--- src/rtl/ccd_clock_sequencer.sv ---
// CCD phase-clock sequencer with a Wishbone register block.
// Drives phi_p / phi_l1 / phi_l2 / phi_r through PULSE -> SHIFT -> HOLD frames
// with runtime pixel count, pulse width, hold time and step divider.
module ccd_clock_sequencer #(
  parameter logic [31:0] BASE_ADDR    = 32'h3000_0000,
  parameter int          CNT_W        = 14,
  parameter int          DEFAULT_NPIX = 2052,
  parameter int          DEFAULT_PW   = 18,
  parameter logic [31:0] DEFAULT_TINT = 32'h1009
) (
  input  logic        i_wb_clk,
  input  logic        i_wb_rst,
  input  logic        i_wb_cyc,
  input  logic        i_wb_stb,
  input  logic        i_wb_we,
  input  logic [31:0] i_wb_addr,
  input  logic [31:0] i_wb_data,
  output logic        o_wb_ack,
  output logic [31:0] o_wb_data,
  output logic        o_phi_p,
  output logic        o_phi_l1,
  output logic        o_phi_l2,
  output logic        o_phi_r,
  output logic        o_frame_done,
  output logic        o_busy
);

  typedef enum logic [1:0] {IDLE = 2'd0, PULSE = 2'd1, SHIFT = 2'd2, HOLD = 2'd3} state_t;

  localparam logic [CNT_W-1:0] NPIX_RST = CNT_W'(DEFAULT_NPIX);
  localparam logic [15:0]      PW_RST   = 16'(DEFAULT_PW);
  localparam logic [CNT_W-1:0] PIX_ONE  = CNT_W'(1);

  // Bus-side registers
  logic             ack_q, ack_d;
  logic [31:0]      rdata_q, rdata_d;
  logic             en_q, en_d, oneshot_q, oneshot_d, start_q, start_d;
  logic [CNT_W-1:0] npix_q, npix_d;
  logic [31:0]      tint_q, tint_d;
  logic [15:0]      pw_q, pw_d;
  logic [7:0]       div_q, div_d;
  logic [15:0]      frame_cnt_q, frame_cnt_d;

  // Sequencer state, per-frame shadow copies and counters
  state_t           state_q, state_d;
  logic [1:0]       step_q, step_d;
  logic [CNT_W-1:0] pix_q, pix_d;
  logic [31:0]      cyc_q, cyc_d;
  logic [CNT_W-1:0] sh_npix_q, sh_npix_d;
  logic [31:0]      sh_tint_q, sh_tint_d;
  logic [15:0]      sh_pw_q, sh_pw_d;
  logic [7:0]       sh_div_q, sh_div_d;

  // Registered outputs
  logic phi_p_q, phi_p_d, phi_l1_q, phi_l1_d, phi_l2_q, phi_l2_d, phi_r_q, phi_r_d;
  logic done_q, done_d, busy_q, busy_d;

  logic        wb_req, wb_hit;
  logic [31:0] wb_off;
  logic [2:0]  wb_sel;
  logic        load_shadow;
  logic [15:0] pw_last;
  logic [31:0] tint_last;

  assign wb_req = i_wb_cyc & i_wb_stb & ~ack_q;
  assign wb_off = i_wb_addr - BASE_ADDR;
  assign wb_hit = (wb_off[31:5] == 27'd0) && (wb_off[1:0] == 2'd0);
  assign wb_sel = wb_off[4:2];

  // Zero pulse/hold lengths behave as one cycle.
  assign pw_last   = (sh_pw_q == 16'd0)   ? 16'd0 : sh_pw_q - 16'd1;
  assign tint_last = (sh_tint_q == 32'd0) ? 32'd0 : sh_tint_q - 32'd1;

  // Register file: decode writes, build registered read data and ack.
  always_comb begin
    // NOTE: every signal gets a default before any branch so no latch is inferred.
    ack_d     = wb_req;
    rdata_d   = 32'd0;
    en_d      = en_q;
    oneshot_d = oneshot_q;
    start_d   = 1'b0;
    npix_d    = npix_q;
    tint_d    = tint_q;
    pw_d      = pw_q;
    div_d     = div_q;
    if (wb_req && wb_hit) begin
      if (i_wb_we) begin
        case (wb_sel)
          3'd0: begin
            en_d      = i_wb_data[0];
            oneshot_d = i_wb_data[1];
            start_d   = i_wb_data[2];
          end
          3'd1:    npix_d = i_wb_data[CNT_W-1:0];
          3'd2:    tint_d = i_wb_data;
          3'd3:    pw_d   = i_wb_data[15:0];
          3'd4:    div_d  = i_wb_data[7:0];
          default: ;
        endcase
      end else begin
        case (wb_sel)
          3'd0:    rdata_d = {30'd0, oneshot_q, en_q};
          3'd1:    rdata_d = 32'(npix_q);
          3'd2:    rdata_d = tint_q;
          3'd3:    rdata_d = {16'd0, pw_q};
          3'd4:    rdata_d = {24'd0, div_q};
          3'd5:    rdata_d = {frame_cnt_q, 13'd0, state_q, busy_q};
          default: rdata_d = 32'd0;
        endcase
      end
    end
  end

  // Sequencer next state, counters, shadow loads and next-cycle phase outputs.
  always_comb begin
    state_d     = state_q;
    step_d      = step_q;
    pix_d       = pix_q;
    cyc_d       = cyc_q;
    frame_cnt_d = frame_cnt_q;
    done_d      = 1'b0;
    load_shadow = 1'b0;
    if (!en_q) begin
      state_d = IDLE;
      step_d  = 2'd0;
      pix_d   = '0;
      cyc_d   = 32'd0;
    end else begin
      case (state_q)
        IDLE: begin
          if (!oneshot_q || start_q) begin
            state_d     = PULSE;
            cyc_d       = 32'd0;
            load_shadow = 1'b1;
          end
        end
        PULSE: begin
          if (cyc_q == {16'd0, pw_last}) begin
            cyc_d   = 32'd0;
            step_d  = 2'd0;
            pix_d   = '0;
            state_d = (sh_npix_q == '0) ? HOLD : SHIFT;
          end else begin
            cyc_d = cyc_q + 32'd1;
          end
        end
        SHIFT: begin
          if (cyc_q == {24'd0, sh_div_q}) begin
            cyc_d = 32'd0;
            if (step_q == 2'd3) begin
              step_d = 2'd0;
              if (pix_q == sh_npix_q - PIX_ONE) begin
                pix_d   = '0;
                state_d = HOLD;
              end else begin
                pix_d = pix_q + PIX_ONE;
              end
            end else begin
              step_d = step_q + 2'd1;
            end
          end else begin
            cyc_d = cyc_q + 32'd1;
          end
        end
        HOLD: begin
          if (cyc_q == tint_last) begin
            cyc_d       = 32'd0;
            done_d      = 1'b1;
            frame_cnt_d = frame_cnt_q + 16'd1;
            if (oneshot_q) begin
              state_d = IDLE;
            end else begin
              state_d     = PULSE;
              load_shadow = 1'b1;
            end
          end else begin
            cyc_d = cyc_q + 32'd1;
          end
        end
        default: state_d = IDLE;
      endcase
    end

    sh_npix_d = load_shadow ? npix_q : sh_npix_q;
    sh_tint_d = load_shadow ? tint_q : sh_tint_q;
    sh_pw_d   = load_shadow ? pw_q   : sh_pw_q;
    sh_div_d  = load_shadow ? div_q  : sh_div_q;

    // Outputs follow the state being entered so they are valid from its first cycle.
    phi_p_d  = 1'b0;
    phi_l1_d = 1'b0;
    phi_l2_d = 1'b0;
    phi_r_d  = 1'b0;
    case (state_d)
      PULSE: begin
        phi_p_d  = 1'b1;
        phi_l2_d = 1'b1;
        phi_r_d  = 1'b1;
      end
      SHIFT: begin
        phi_r_d  = (step_d == 2'd0);
        phi_l2_d = ~step_d[1];
        phi_l1_d = step_d[1];
      end
      default: ;
    endcase
    busy_d = (state_d != IDLE);
  end

  // All state registers with synchronous reset.
  always_ff @(posedge i_wb_clk) begin
    // NOTE: sequential state uses non-blocking assignments so every flop samples pre-edge values.
    if (i_wb_rst) begin
      ack_q       <= 1'b0;
      rdata_q     <= 32'd0;
      en_q        <= 1'b0;
      oneshot_q   <= 1'b0;
      start_q     <= 1'b0;
      npix_q      <= NPIX_RST;
      tint_q      <= DEFAULT_TINT;
      pw_q        <= PW_RST;
      div_q       <= 8'd0;
      frame_cnt_q <= 16'd0;
      state_q     <= IDLE;
      step_q      <= 2'd0;
      pix_q       <= '0;
      cyc_q       <= 32'd0;
      sh_npix_q   <= NPIX_RST;
      sh_tint_q   <= DEFAULT_TINT;
      sh_pw_q     <= PW_RST;
      sh_div_q    <= 8'd0;
      phi_p_q     <= 1'b0;
      phi_l1_q    <= 1'b0;
      phi_l2_q    <= 1'b0;
      phi_r_q     <= 1'b0;
      done_q      <= 1'b0;
      busy_q      <= 1'b0;
    end else begin
      ack_q       <= ack_d;
      rdata_q     <= rdata_d;
      en_q        <= en_d;
      oneshot_q   <= oneshot_d;
      start_q     <= start_d;
      npix_q      <= npix_d;
      tint_q      <= tint_d;
      pw_q        <= pw_d;
      div_q       <= div_d;
      frame_cnt_q <= frame_cnt_d;
      state_q     <= state_d;
      step_q      <= step_d;
      pix_q       <= pix_d;
      cyc_q       <= cyc_d;
      sh_npix_q   <= sh_npix_d;
      sh_tint_q   <= sh_tint_d;
      sh_pw_q     <= sh_pw_d;
      sh_div_q    <= sh_div_d;
      phi_p_q     <= phi_p_d;
      phi_l1_q    <= phi_l1_d;
      phi_l2_q    <= phi_l2_d;
      phi_r_q     <= phi_r_d;
      done_q      <= done_d;
      busy_q      <= busy_d;
    end
  end

  assign o_wb_ack     = ack_q;
  assign o_wb_data    = rdata_q;
  assign o_phi_p      = phi_p_q;
  assign o_phi_l1     = phi_l1_q;
  assign o_phi_l2     = phi_l2_q;
  assign o_phi_r      = phi_r_q;
  assign o_frame_done = done_q;
  assign o_busy       = busy_q;

endmodule
--- config.mk ---
export PLATFORM = asap7
export DESIGN_NAME = ccd_clock_sequencer
export DESIGN_NICKNAME = d
export VERILOG_FILES = /design/src/rtl/ccd_clock_sequencer.sv
export SDC_FILE = /design/constraint.sdc
export NUM_CORES = 1
export LEC_CHECK = 0
export ABC_AREA = 1
export BUFFER_PORTS_ARGS = -buffer_cell BUFx4_ASAP7_75t_R
export CAP_MARGIN = 20
export CORE_MARGIN = 1
export CORE_UTILIZATION = 60
export CORNER = BC
export CTS_CLUSTER_DIAMETER = 8
export DETAILED_ROUTE_END_ITERATION = 16
export HOLD_SLACK_MARGIN = 6.0
export PLACE_DENSITY = 0.8
export SLEW_MARGIN = 20
export SYNTH_ARGS = -nofsm -noshare
export SYNTH_HDL_FRONTEND = slang
export SYNTH_SLANG_ARGS = --single-unit
--- constraint.sdc ---
# times in ps, capacitances in fF
create_clock -name i_wb_clk -period 500 [get_ports i_wb_clk]
set_input_delay 75 -clock i_wb_clk [delete_from_list [all_inputs] [get_ports i_wb_clk]]
set_output_delay 75 -clock i_wb_clk [all_outputs]
set_load 2 [all_outputs]
==> flow_summary.rst, run 1 <==
.. list-table::
   :header-rows: 1

   * - Metric
     - Value
   * - CTS Root Buffer Type
     - BUFx4
   * - ANT nets after route
     - 0
   * - TritonCTS clock tree
     - built
   * - Routing usage on M2
     - between 30% and 40%
   * - Die outline area
     - approximately 460 sq um
   * - Launch instance of the worst register-to-register path
     - sh_tint_q[0]$_SDFFE_PP1P_
   * - Total core area
     - 379 sq um
   * - Arrival time of data at the critical path endpoint
     - 544 ps
   * - Total clock sinks
     - 248
   * - Count of TritonRoute iterations in the first routing pass
     - 4
   * - Pint
     - approximately 1.1 mW
   * - Number of vias after detailed routing
     - between 15000 and 20000
   * - Total DRC errors in the routed layout
     - 0
   * - Clock network fraction of design power
     - 45.1%
   * - Most repeated cell in the gate-level netlist after synthesis
     - INVx1
   * - Quantity of I/O buffers inserted on ports
     - 107
   * - Synthesized area
     - ~230 sq um
   * - Cells taking the most area after synthesis
     - DFFHQNx1 (31%), NAND2x1 (9.2%), XOR2x2 (7.4%), NAND3x1 (6.3%), AOI21x1 (5.9%)
   * - Worst-case hold slack
     - a little under 20 ps
   * - Top-area cell type share of the netlist area
     - 31.5%
   * - Share of layout cells above drive strength 1
     - a little over a quarter
   * - Number of synthesized register bits
     - approximately 250
   * - Vias in the first global route
     - 14549
   * - IR Drop Worst-Case VDD
     - 0.00244 V
   * - Max-cap violation count
     - 0
   * - Number of hold-slack violations in the final timing report
     - 0
   * - Clock-pin transition on the worst setup and hold timing paths
     - 13 ps
   * - Switching power
     - 302 uW
   * - Wire length reported by the detailed router
     - 4.68 mm
   * - Number of buffers between clock root and the deepest sink
     - 3
   * - Number of DRC violations after detailed-routing iteration 0
     - 351
   * - Setup fix buffers added after clock tree synthesis
     - 0
   * - Site Rows
     - between 70 and 80
   * - Hpwl dp
     - 3.52 mm
   * - Average size of a mapped cell
     - 0.122 sq um
   * - Beginning of the critical path
     - sh_tint_q[0]$_SDFFE_PP1P_
   * - Routed length per placed instance
     - 2.22 um
   * - Setup total negative slack
     - 0 ps
   * - Post-DP Area
     - 239 sq um
   * - Final total power
     - 1.45 mW
   * - Top-level port count
     - 108
   * - Post-Place Cells
     - 2054
   * - Sequential fraction of design power
     - 51.7%
   * - Share of total power consumed by net switching
     - 20.8%
   * - CP Launch Type
     - flop
   * - Async set-or-reset flop fraction in the synthesized netlist
     - 0%
   * - Actual slew at the worst max-slew pin
     - 184 ps
   * - Combinational share of power
     - under 10%
   * - Antenna diode count
     - 0
   * - Class of the most critical setup path
     - reg -> reg
   * - Worst setup skew after layout
     - 7.22 ps
   * - Vias/cell
     - 7.61
   * - Final net count
     - 2011
   * - Latest clock arrival within the worst-skew pair
     - 78 ps
   * - Cell area power density
     - 5860 nW/um^2
   * - Largest net degree at the start of global routing
     - 87
   * - Leakage
     - 170 nW
   * - Dominant synthesized flop cell
     - DFFHQNx1
   * - Instance count of the mapped netlist
     - 1886
   * - Worst slew margin
     - between 40% and 50%
   * - X dimension of the die
     - 21.6 um
   * - Global routing usage summed across all routing layers
     - between 10 and 15%
   * - Final cell count without fillers
     - 2106
   * - Required time of the worst setup path
     - 560 ps
   * - H-tree levels
     - 1
   * - Worst min path class
     - in -> reg
   * - Share of synthesized area occupied by flip-flops and latches
     - between 30% and 40%
   * - Post-route cell area
     - 247 sq um
   * - Cell types with the highest counts after synthesis
     - INVx1 (274), DFFHQNx1 (248), NAND2x1 (242), NOR2x1 (154), AO21x1 (118)
   * - Final Core Density
     - 65.1%
   * - Max-slew violation total from the final report
     - 0
   * - Global-route track usage on M4
     - 2.76%
   * - Ys Warns
     - 1
   * - Setup repair after global routing missed its margin
     - no
   * - Number of unique standard cell types used by synthesis
     - 34
   * - Number of clock buffers inserted by TritonCTS
     - 29
   * - Layer with the highest usage after global routing
     - M2
   * - Critical Path Fanout Max
     - 84
   * - Wire length of the first global-routing pass
     - roughly 7.4 mm
   * - Net count after synthesis
     - 1955
   * - Final Setup Violations
     - 0
   * - Category of the worst setup path capture point
     - flop
   * - Maximum frequency from static timing analysis
     - 2070 MHz
   * - Remaining Overflow, GRT
     - 0
   * - DR WL M4
     - 515 um
   * - Final Cycle Share
     - a little over nine tenths
   * - Starting density of the core
     - 60.6%
   * - Global-route track usage on M3
     - 24.0%
   * - M3 wirelength from detailed routing
     - roughly 2.2 mm
   * - Outcome
     - completed
   * - Die Span Y
     - 21.6 um
   * - Final estimated routing congestion in global placement
     - between 0.6 and 0.7
   * - Layout overhead on the synthesized area
     - 7.49%
   * - Library cell occupying the most area in the post-synthesis netlist
     - DFFHQNx1
   * - Worst Setup Slack, final
     - 17.0 ps
   * - Hold path startpoint
     - i_wb_data[2]
   * - Post-placement setup slack
     - 55.5 ps
   * - Min Clock Period, post-route
     - 483 ps
   * - DRT M2 WL
     - ~1.9 mm
   * - Cells resized by post-CTS repair
     - 0
cells in the final DEF (no fill, tap or decap), types with 3 or more instances in the layout:
master / n
AND3x1: 63
OR5x1: 6
BUFx8: 26
BUFx12: 3
NOR3x1: 4
NOR2x2: 6
NOR2x1: 154
AND5x1: 4
OAI21x1: 49
OA21x2: 73
XOR2x2: 106
AND2x2: 64
NAND3x1: 91
NAND2x1: 241
BUFx3: 14
AND4x1: 16
AOI211x1: 7
OR4x1: 15
DFFHQNx1: 248
AO21x1: 118
XNOR2x2: 5
AO32x1: 10
OR2x2: 3
BUFx6f: 4
AO22x1: 32
INVx3: 4
BUFx4f: 7
BUFx2: 10
INVx1: 272
NAND2x2: 7
OA211x2: 65
AOI21x1: 116
BUFx4: 110
final cells by class:
| class | count | area (sq um) |
|---|---|---|
| Clock inverter | 1 | 0.0729 |
| Sequential cell | 248 | 72.3 |
| Timing Repair Buffer | 126 | 13.2 |
| Clock buffer | 50 | 7.54 |
| Inverter | 276 | 12.2 |
| Multi-Input combinational cell | 1261 | 137 |
| Fill cell | 1923 | 132 |
| Tap cell | 144 | 4.20 |
cell families after synthesis:
logic type	Yosys count	share of synthesized area [%]
compound gates	473	22.5
buf+inv	378	8.78
simple gates	676	29.5
xor+xnor	111	7.75
flops	248	31.5
power groups by stage:
stage	sequential [mW]	clock (mW)	combinational [mW]
2_1_floorplan	0.773	0	0.0236
3_3_place_gp	0.773	0	0.0460
3_5_place_dp	0.773	0	0.0464
4_1_cts	0.749	0.654	0.0465
5_1_grt	0.748	0.677	0.0483
6_report	0.748	0.652	0.0469
state kept, by name, indices dropped and copies added (netlist names), 16 cells and up:
name,cells
cyc_q,32
frame_cnt_q,16
o_wb_data,32
pw_q,16
sh_pw_q,16
sh_tint_q,32
tint_q,32
final timing paths:
check                                 end  slack [ps]  depth (start not counted)
max            sh_tint_q[21]$_SDFFE_PP0P_          17                         17
min                    start_q$_SDFF_PP0_          20                          2
max reg2reg    sh_tint_q[21]$_SDFFE_PP0P_          17                         17
min reg2reg  frame_cnt_q[12]$_SDFFE_PP0P_          37                          1
worst max-delay path: stages (launching register included):
cell      delay, ps
DFFHQNx1         51
NAND2x2          21
NOR2x2           20
NAND2x2          18
NOR2x2           23
NAND3x1          56
OAI21x1          25
OAI21x1          14
NOR2x1           10
NAND2x1          11
NOR2x1            9
NAND2x1          15
NOR2x2           15
NAND2x2          15
OAI21x1          18
BUFx24           33
AO21x1           41
AOI21x1           9
routing by layer:
layer | vias to the layer above | part of all wire [%]
M7 | - | 0
M6 | 0 | 0
M5 | 0 | 1.8
M4 | 109 | 11
M3 | 1018 | 47
M2 | 8631 | 40
M1 | 6266 | -
repair_timing:
action                     CTS  global route
setup endpoints to repair    0             9
hold buffers                 0             0
hold endpoints to repair     0             0
No activity file was read; power rests on OpenSTA's default activity.
==> run 2: changes to the inputs <==
--- a/config.mk
+++ b/config.mk
@@ -6,11 +6,12 @@
 export NUM_CORES = 1
 export LEC_CHECK = 0
 export ABC_AREA = 1
-export BUFFER_PORTS_ARGS = -buffer_cell BUFx4_ASAP7_75t_R
+export BUFFER_PORTS_ARGS = -buffer_cell BUFx2_ASAP7_75t_R
 export CAP_MARGIN = 20
 export CORE_MARGIN = 1
 export CORE_UTILIZATION = 60
 export CORNER = BC
+export CTS_BUF_LIST = BUFx4_ASAP7_75t_R BUFx8_ASAP7_75t_R
 export CTS_CLUSTER_DIAMETER = 8
 export DETAILED_ROUTE_END_ITERATION = 16
 export HOLD_SLACK_MARGIN = 6.0
==> flow_summary.rst, run 2 (synthesized netlist as in run 1, its figures left out) <==
.. list-table::
   :header-rows: 1

   * - Metric
     - Value
   * - Longest individual stage delay on the worst path
     - between 50 and 60 ps
   * - CP Launch Type
     - flop
   * - Share of total power consumed by net switching
     - 20.7%
   * - Quantity of I/O buffers inserted on ports
     - 107
   * - Worst min path class
     - in -> reg
   * - Worst setup skew after layout
     - between 7 and 8 ps
   * - Hpwl dp
     - 3.47 mm
   * - Routing usage on M2
     - 30.3%
   * - Actual slew at the worst max-slew pin
     - between 150 and 200 ps
   * - WP buf/inv
     - 2
   * - Global-route track usage on M4
     - around 3.3%
   * - Post-route cell area
     - 243 sq um
   * - R2r worst-path depth
     - 18
   * - ANT nets after route
     - 0
   * - Critical Path Fanout Max
     - 35
   * - Die Span Y
     - around 22 um
   * - Category of the worst setup path capture point
     - flop
   * - # hold bufs at CTS
     - 0
   * - Min Clock Period, post-route
     - 471 ps
   * - Commonest cells after routing, fill and taps aside
     - INVx1 (272), DFFHQNx1 (248), NAND2x1 (241)
   * - Worst Hold Depth
     - 2
   * - Global-route track usage on M3
     - 23.0%
   * - Vias in the first global route
     - 14325
   * - Final estimated routing congestion in global placement
     - 0.607
   * - Switching power
     - 296 uW
   * - Cell family with the largest share of critical-path delay
     - simple AND/OR/NAND/NOR gates
   * - Share of layout cells above drive strength 1
     - 26.0%
   * - Routed length per placed instance
     - 2.19 um
   * - Clock network fraction of design power
     - 44.8%
   * - Leakage
     - roughly 170 nW
   * - Number of buffers between clock root and the deepest sink
     - 3
   * - Antenna diode count
     - 0
   * - Top-level port count
     - 108
   * - Count of TritonRoute iterations in the first routing pass
     - 4
   * - Worst slew margin
     - 47.2%
   * - Layout overhead on the synthesized area
     - 5.98%
   * - Cells resized by post-CTS repair
     - 0
   * - Pint
     - approximately 1.1 mW
   * - TritonCTS clock tree
     - built
   * - Hold path startpoint
     - i_wb_data[14]
   * - Site Rows
     - 72
   * - Outcome
     - completed
   * - Final net count
     - 2010
   * - Starting density of the core
     - 60.6%
   * - Wire length reported by the detailed router
     - between 4 and 5 mm
   * - Max-cap violation count
     - 0
   * - Largest net degree at the start of global routing
     - 87
   * - Critical Path Slowest Stage Cell
     - NAND3x2
   * - Latest clock arrival within the worst-skew pair
     - between 70 and 80 ps
   * - CTS Root Buffer Type
     - BUFx4
   * - Layer with the highest usage after global routing
     - M2
   * - Total DRC errors in the routed layout
     - 0
   * - Number of vias after detailed routing
     - 15781
   * - End point of the most critical hold path
     - pw_q[14]$_SDFFE_PP0P_
   * - Die outline area
     - 465 sq um
   * - Final Core Density
     - 64.2%
   * - Setup total negative slack
     - 0 ps
   * - Cell area power density
     - 5870 nW/um^2
   * - Wire length of the first global-routing pass
     - roughly 7.3 mm
   * - Total clock sinks
     - between 200 and 250
   * - Setup repair after global routing missed its margin
     - no
   * - Final Cycle Share
     - 94.1%
   * - Setup fix buffers added after clock tree synthesis
     - 0
   * - X dimension of the die
     - 21.6 um
   * - Register-to-register path setup slack
     - around 29 ps
   * - Vias/cell
     - 7.50
   * - Combinational share of power
     - between 2 and 3%
   * - Max-slew violation total from the final report
     - 0
   * - Total core area
     - 379 sq um
   * - Sequential fraction of design power
     - between 50% and 60%
   * - Remaining Overflow, GRT
     - 0
   * - Most common library cell in the layout ignoring fill and taps
     - INVx1
   * - Number of hold-slack violations in the final timing report
     - 0
   * - IR Drop Worst-Case VDD
     - 0.00272 V
   * - Arrival time of data at the critical path endpoint
     - 532 ps
   * - Global routing usage summed across all routing layers
     - 12.0%
   * - Number of clock buffers inserted by TritonCTS
     - 29
   * - Launch instance of the worst register-to-register path
     - sh_tint_q[0]$_SDFFE_PP1P_
   * - Post-DP Area
     - between 200 and 250 sq um
   * - FF-to-FF End
     - sh_tint_q[20]$_SDFFE_PP0P_
   * - Clock-pin transition on the worst setup and hold timing paths
     - 14 ps
   * - Required time of the worst setup path
     - between 500 and 600 ps
   * - Maximum frequency from static timing analysis
     - 2120 MHz
   * - Final Setup Violations
     - 0
   * - Class of the most critical setup path
     - reg -> reg
   * - H-tree levels
     - 1
   * - Number of DRC violations after detailed-routing iteration 0
     - 279
   * - Critical Path, Cell by Cell
     - NAND2x2 > NOR2x2 > NAND2x2 > NOR2x2 > NAND3x2 > BUFx3 > OAI21x1 > OAI21x1 > NOR2x1 > NAND2x1 > NOR2x1 > NAND2x1 > NOR2x2 > NAND2x2 > OAI21x1 > BUFx6f > AO21x1 > AOI21x1
run 2: changes by cell type in the layout (fill, tap and decap cells not counted), sizes merged:
| cell | before | now |
|---|---|---|
| BUF | 176 | 171 |
| NAND3 | 92 | 91 |
| INV | 277 | 281 |
run 2: worst max path at each step:
stage | start | endpoint | slack, ps | depth (start not counted)
after floorplan | sh_tint_q[0]$_SDFFE_PP1P_ | sh_pw_q[3]$_SDFFE_PP0P_ | 130 | 19
after global placement | sh_tint_q[0]$_SDFFE_PP1P_ | sh_tint_q[0]$_SDFFE_PP1P_ | 50 | 20
after detailed placement | sh_tint_q[0]$_SDFFE_PP1P_ | sh_tint_q[3]$_SDFFE_PP1P_ | 44 | 20
after CTS | sh_tint_q[0]$_SDFFE_PP1P_ | sh_npix_q[3]$_SDFFE_PP0P_ | 44 | 18
after global routing | sh_tint_q[0]$_SDFFE_PP1P_ | sh_tint_q[20]$_SDFFE_PP0P_ | 13 | 18
final | sh_tint_q[0]$_SDFFE_PP1P_ | sh_tint_q[20]$_SDFFE_PP0P_ | 29 | 18
run 2: layer usage:
layer / wire length, um / up-vias
M7: 0 / -
M3: 2160 / 867
M2: 1880 / 8570
M5: 76 / 0
M1: - / 6261
M6: 0 / 0
M4: 487 / 83
run 2: area by class of cell:
cell class | count | area, sq um
Clock inverter | 5 | 0.306
Multi-Input combinational cell | 1260 | 137
Inverter | 276 | 12.2
Fill cell | 1917 | 136
Sequential cell | 248 | 72.3
Timing Repair Buffer | 126 | 9.94
Clock buffer | 45 | 7.22
Tap cell | 144 | 4.20
run 2: power by group through the flow:
stage	logic (mW)	clock network, mW	registers (mW)
after floorplan	0.0236	0	0.773
after global placement	0.0389	0	0.773
after detailed placement	0.0391	0	0.773
after CTS	0.0392	0.644	0.749
after global routing	0.0411	0.667	0.748
final	0.0397	0.641	0.749
run 2: through the flow:
step | setup WS [ps] | cells | power, mW | hold WS, ps
after floorplan | 130 | 1886 | 0.796 | 35.1
after global placement | 49.7 | 2053 | 0.811 | 36.0
after detailed placement | 44.1 | 2054 | 0.812 | 37.9
after CTS | 44.1 | 2104 | 1.43 | 14.5
after global routing | 13.0 | 2104 | 1.46 | 10.7
final | 29.3 | 2104 | 1.43 | 16.8
==> run 3: changes to the inputs <==
--- a/config.mk
+++ b/config.mk
@@ -8,6 +8,7 @@
 export ABC_AREA = 1
 export BUFFER_PORTS_ARGS = -buffer_cell BUFx2_ASAP7_75t_R
 export CAP_MARGIN = 20
+export CORE_ASPECT_RATIO = 0.9
 export CORE_MARGIN = 1
 export CORE_UTILIZATION = 60
 export CORNER = BC
@@ -15,7 +16,8 @@
 export CTS_CLUSTER_DIAMETER = 8
 export DETAILED_ROUTE_END_ITERATION = 16
 export HOLD_SLACK_MARGIN = 6.0
-export PLACE_DENSITY = 0.8
+export PLACE_DENSITY = 0.93
+export SKIP_LAST_GASP = 1
 export SLEW_MARGIN = 20
 export SYNTH_ARGS = -nofsm -noshare
 export SYNTH_HDL_FRONTEND = slang
==> flow_summary.rst, run 3 (synthesized netlist as in run 1, its figures left out) <==
.. list-table::
   :header-rows: 1

   * - Metric
     - Value
   * - Cells resized by post-CTS repair
     - 0
   * - Maximum frequency from static timing analysis
     - ~2100 MHz
   * - Vias in the first global route
     - 14782
   * - Setup fix buffers added after clock tree synthesis
     - 0
   * - Required time of the worst setup path
     - approximately 560 ps
   * - Final estimated routing congestion in global placement
     - 0.610
   * - Max-cap violation count
     - 0
   * - Antenna diode count
     - 0
   * - Number of hold-slack violations in the final timing report
     - 0
   * - Wire length reported by the detailed router
     - about 4.7 mm
   * - R2r worst-path depth
     - 18
   * - Hpwl dp
     - 3.53 mm
   * - Setup total negative slack
     - 0 ps
   * - Worst min path class
     - in -> reg
   * - Global routing usage summed across all routing layers
     - about an eighth
   * - ANT nets after route
     - 0
   * - Class of the most critical setup path
     - reg -> reg
   * - Min Clock Period, post-route
     - 469 ps
   * - Die outline area
     - 465 sq um
   * - Final Setup Violations
     - 0
   * - Commonest cells after routing, fill and taps aside
     - INVx1 (272), DFFHQNx1 (248), NAND2x1 (241)
   * - Number of vias after detailed routing
     - between 15000 and 20000
   * - Worst slew margin
     - 40.2%
   * - Clock-pin transition on the worst setup and hold timing paths
     - 13 ps
   * - Cell area power density
     - 5860 nW/um^2
   * - Quantity of I/O buffers inserted on ports
     - 107
   * - Final Cycle Share
     - a little over nine tenths
   * - CTS Root Buffer Type
     - BUFx4
   * - Latest clock arrival within the worst-skew pair
     - 77 ps
   * - Register-to-register path setup slack
     - 31 ps
   * - Most common library cell in the layout ignoring fill and taps
     - INVx1
   * - Total clock sinks
     - 248
   * - Die Span Y
     - 20.6 um
   * - TritonCTS clock tree
     - built
   * - Number of clock buffers inserted by TritonCTS
     - 30
   * - # hold bufs at CTS
     - 0
   * - Leakage
     - 165 nW
   * - Top-level port count
     - ~110
   * - Worst Hold Depth
     - 2
   * - Number of DRC violations after detailed-routing iteration 0
     - roughly 350
   * - Longest individual stage delay on the worst path
     - 55 ps
   * - CP Launch Type
     - flop
   * - X dimension of the die
     - 22.6 um
   * - Count of TritonRoute iterations in the first routing pass
     - 6
   * - Setup repair after global routing missed its margin
     - no
   * - Actual slew at the worst max-slew pin
     - 191 ps
   * - Final net count
     - 2012
   * - Total core area
     - about 380 sq um
   * - Arrival time of data at the critical path endpoint
     - between 500 and 600 ps
   * - Outcome
     - completed
   * - Largest net degree at the start of global routing
     - 64
   * - Site Rows
     - 68
   * - Category of the worst setup path capture point
     - flop
   * - H-tree levels
     - 1
   * - Remaining Overflow, GRT
     - 0
   * - Critical Path Slowest Stage Cell
     - NAND3x2
   * - Share of layout cells above drive strength 1
     - 26.2%
   * - Wire length of the first global-routing pass
     - roughly 7.4 mm
   * - Worst-case hold slack
     - approximately 17 ps
   * - Worst setup skew after layout
     - 6.51 ps
   * - IR Drop Worst-Case VDD
     - between 0.002 and 0.0025 V
   * - Critical Path, Cell by Cell
     - NAND2x2 > NOR2x2 > NAND2x2 > NOR2x2 > NAND3x2 > BUFx3 > NAND3x1 > OAI21x1 > NOR2x1 > NAND2x1 > NOR2x1 > NAND2x1 > NOR2x2 > NAND2x2 > OAI21x1 > BUFx6f > AO21x1 > AOI21x1
   * - Starting density of the core
     - 60.8%
   * - Total DRC errors in the routed layout
     - 0
   * - Routed length per placed instance
     - roughly 2.2 um
   * - Number of buffers between clock root and the deepest sink
     - 3
   * - Vias/cell
     - about 8
   * - Layout overhead on the synthesized area
     - 5.92%
   * - Max-slew violation total from the final report
     - 0
   * - Critical Path Fanout Max
     - 35
run 3: changes by cell type in the layout (fill, tap and decap cells not counted), sizes merged:
cell     before  now
INV         281  286
CKINVDC       0    1
BUF         171  170
run 3: final cells by class:
class | count | area (sq um)
Multi-Input combinational cell | 1260 | 137
Inverter | 276 | 12.2
Fill cell | 1578 | 135
Clock inverter | 11 | 1.05
Sequential cell | 248 | 72.3
Clock buffer | 43 | 6.65
Tap cell | 136 | 3.97
Timing Repair Buffer | 127 | 9.86
run 3: layer usage:
layer	up-vias	GRT usage, %	routed length [um]
M7	-	0	0
M6	0	0	0
M5	0	1.72	86
M4	108	3.13	640
M3	1236	23.9	2290
M2	8821	29.6	1700
M1	6268	-	-
run 3: worst max-delay path: cells and delay by family (launching register included):
family	cells	cell delay, ps
and+or+nand+nor	12	227
AOI/OAI and AO/OA	4	72
DFF	1	51
buffers and inverters	2	64
run 3: path summary, 6_finish.rpt:
kind | start | to
max | sh_tint_q[0]$_SDFFE_PP1P_ | sh_tint_q[20]$_SDFFE_PP0P_
min | i_wb_data[30] | tint_q[30]$_SDFFE_PP0P_
max reg2reg | sh_tint_q[0]$_SDFFE_PP1P_ | sh_tint_q[20]$_SDFFE_PP0P_
min reg2reg | frame_cnt_q[12]$_SDFFE_PP0P_ | frame_cnt_q[12]$_SDFFE_PP0P_
run 3: stage by stage:
| step | total power [mW] | util, % | worst slack (ps) | cell area, sq um | instances |
|---|---|---|---|---|---|
| after floorplan | 0.796 | - | 130 | 230 | 1886 |
| after global placement | 0.811 | 62.3 | 60.3 | 235 | 2047 |
| after detailed placement | 0.812 | 62.3 | 51.7 | 235 | 2047 |
| after CTS | 1.42 | 64.4 | 43.6 | 243 | 2101 |
| after global routing | 1.45 | 64.4 | 22.6 | 243 | 2101 |
| final | 1.43 | 64.4 | 30.8 | 243 | 2101 |
run 3: power by group:
part | switching (mW) | internal, mW | total [mW]
Clock | 0.289 | 0.348 | 0.637
Combinational | 0.0261 | 0.0138 | 0.0400
Sequential | 0.0000720 | 0.748 | 0.748
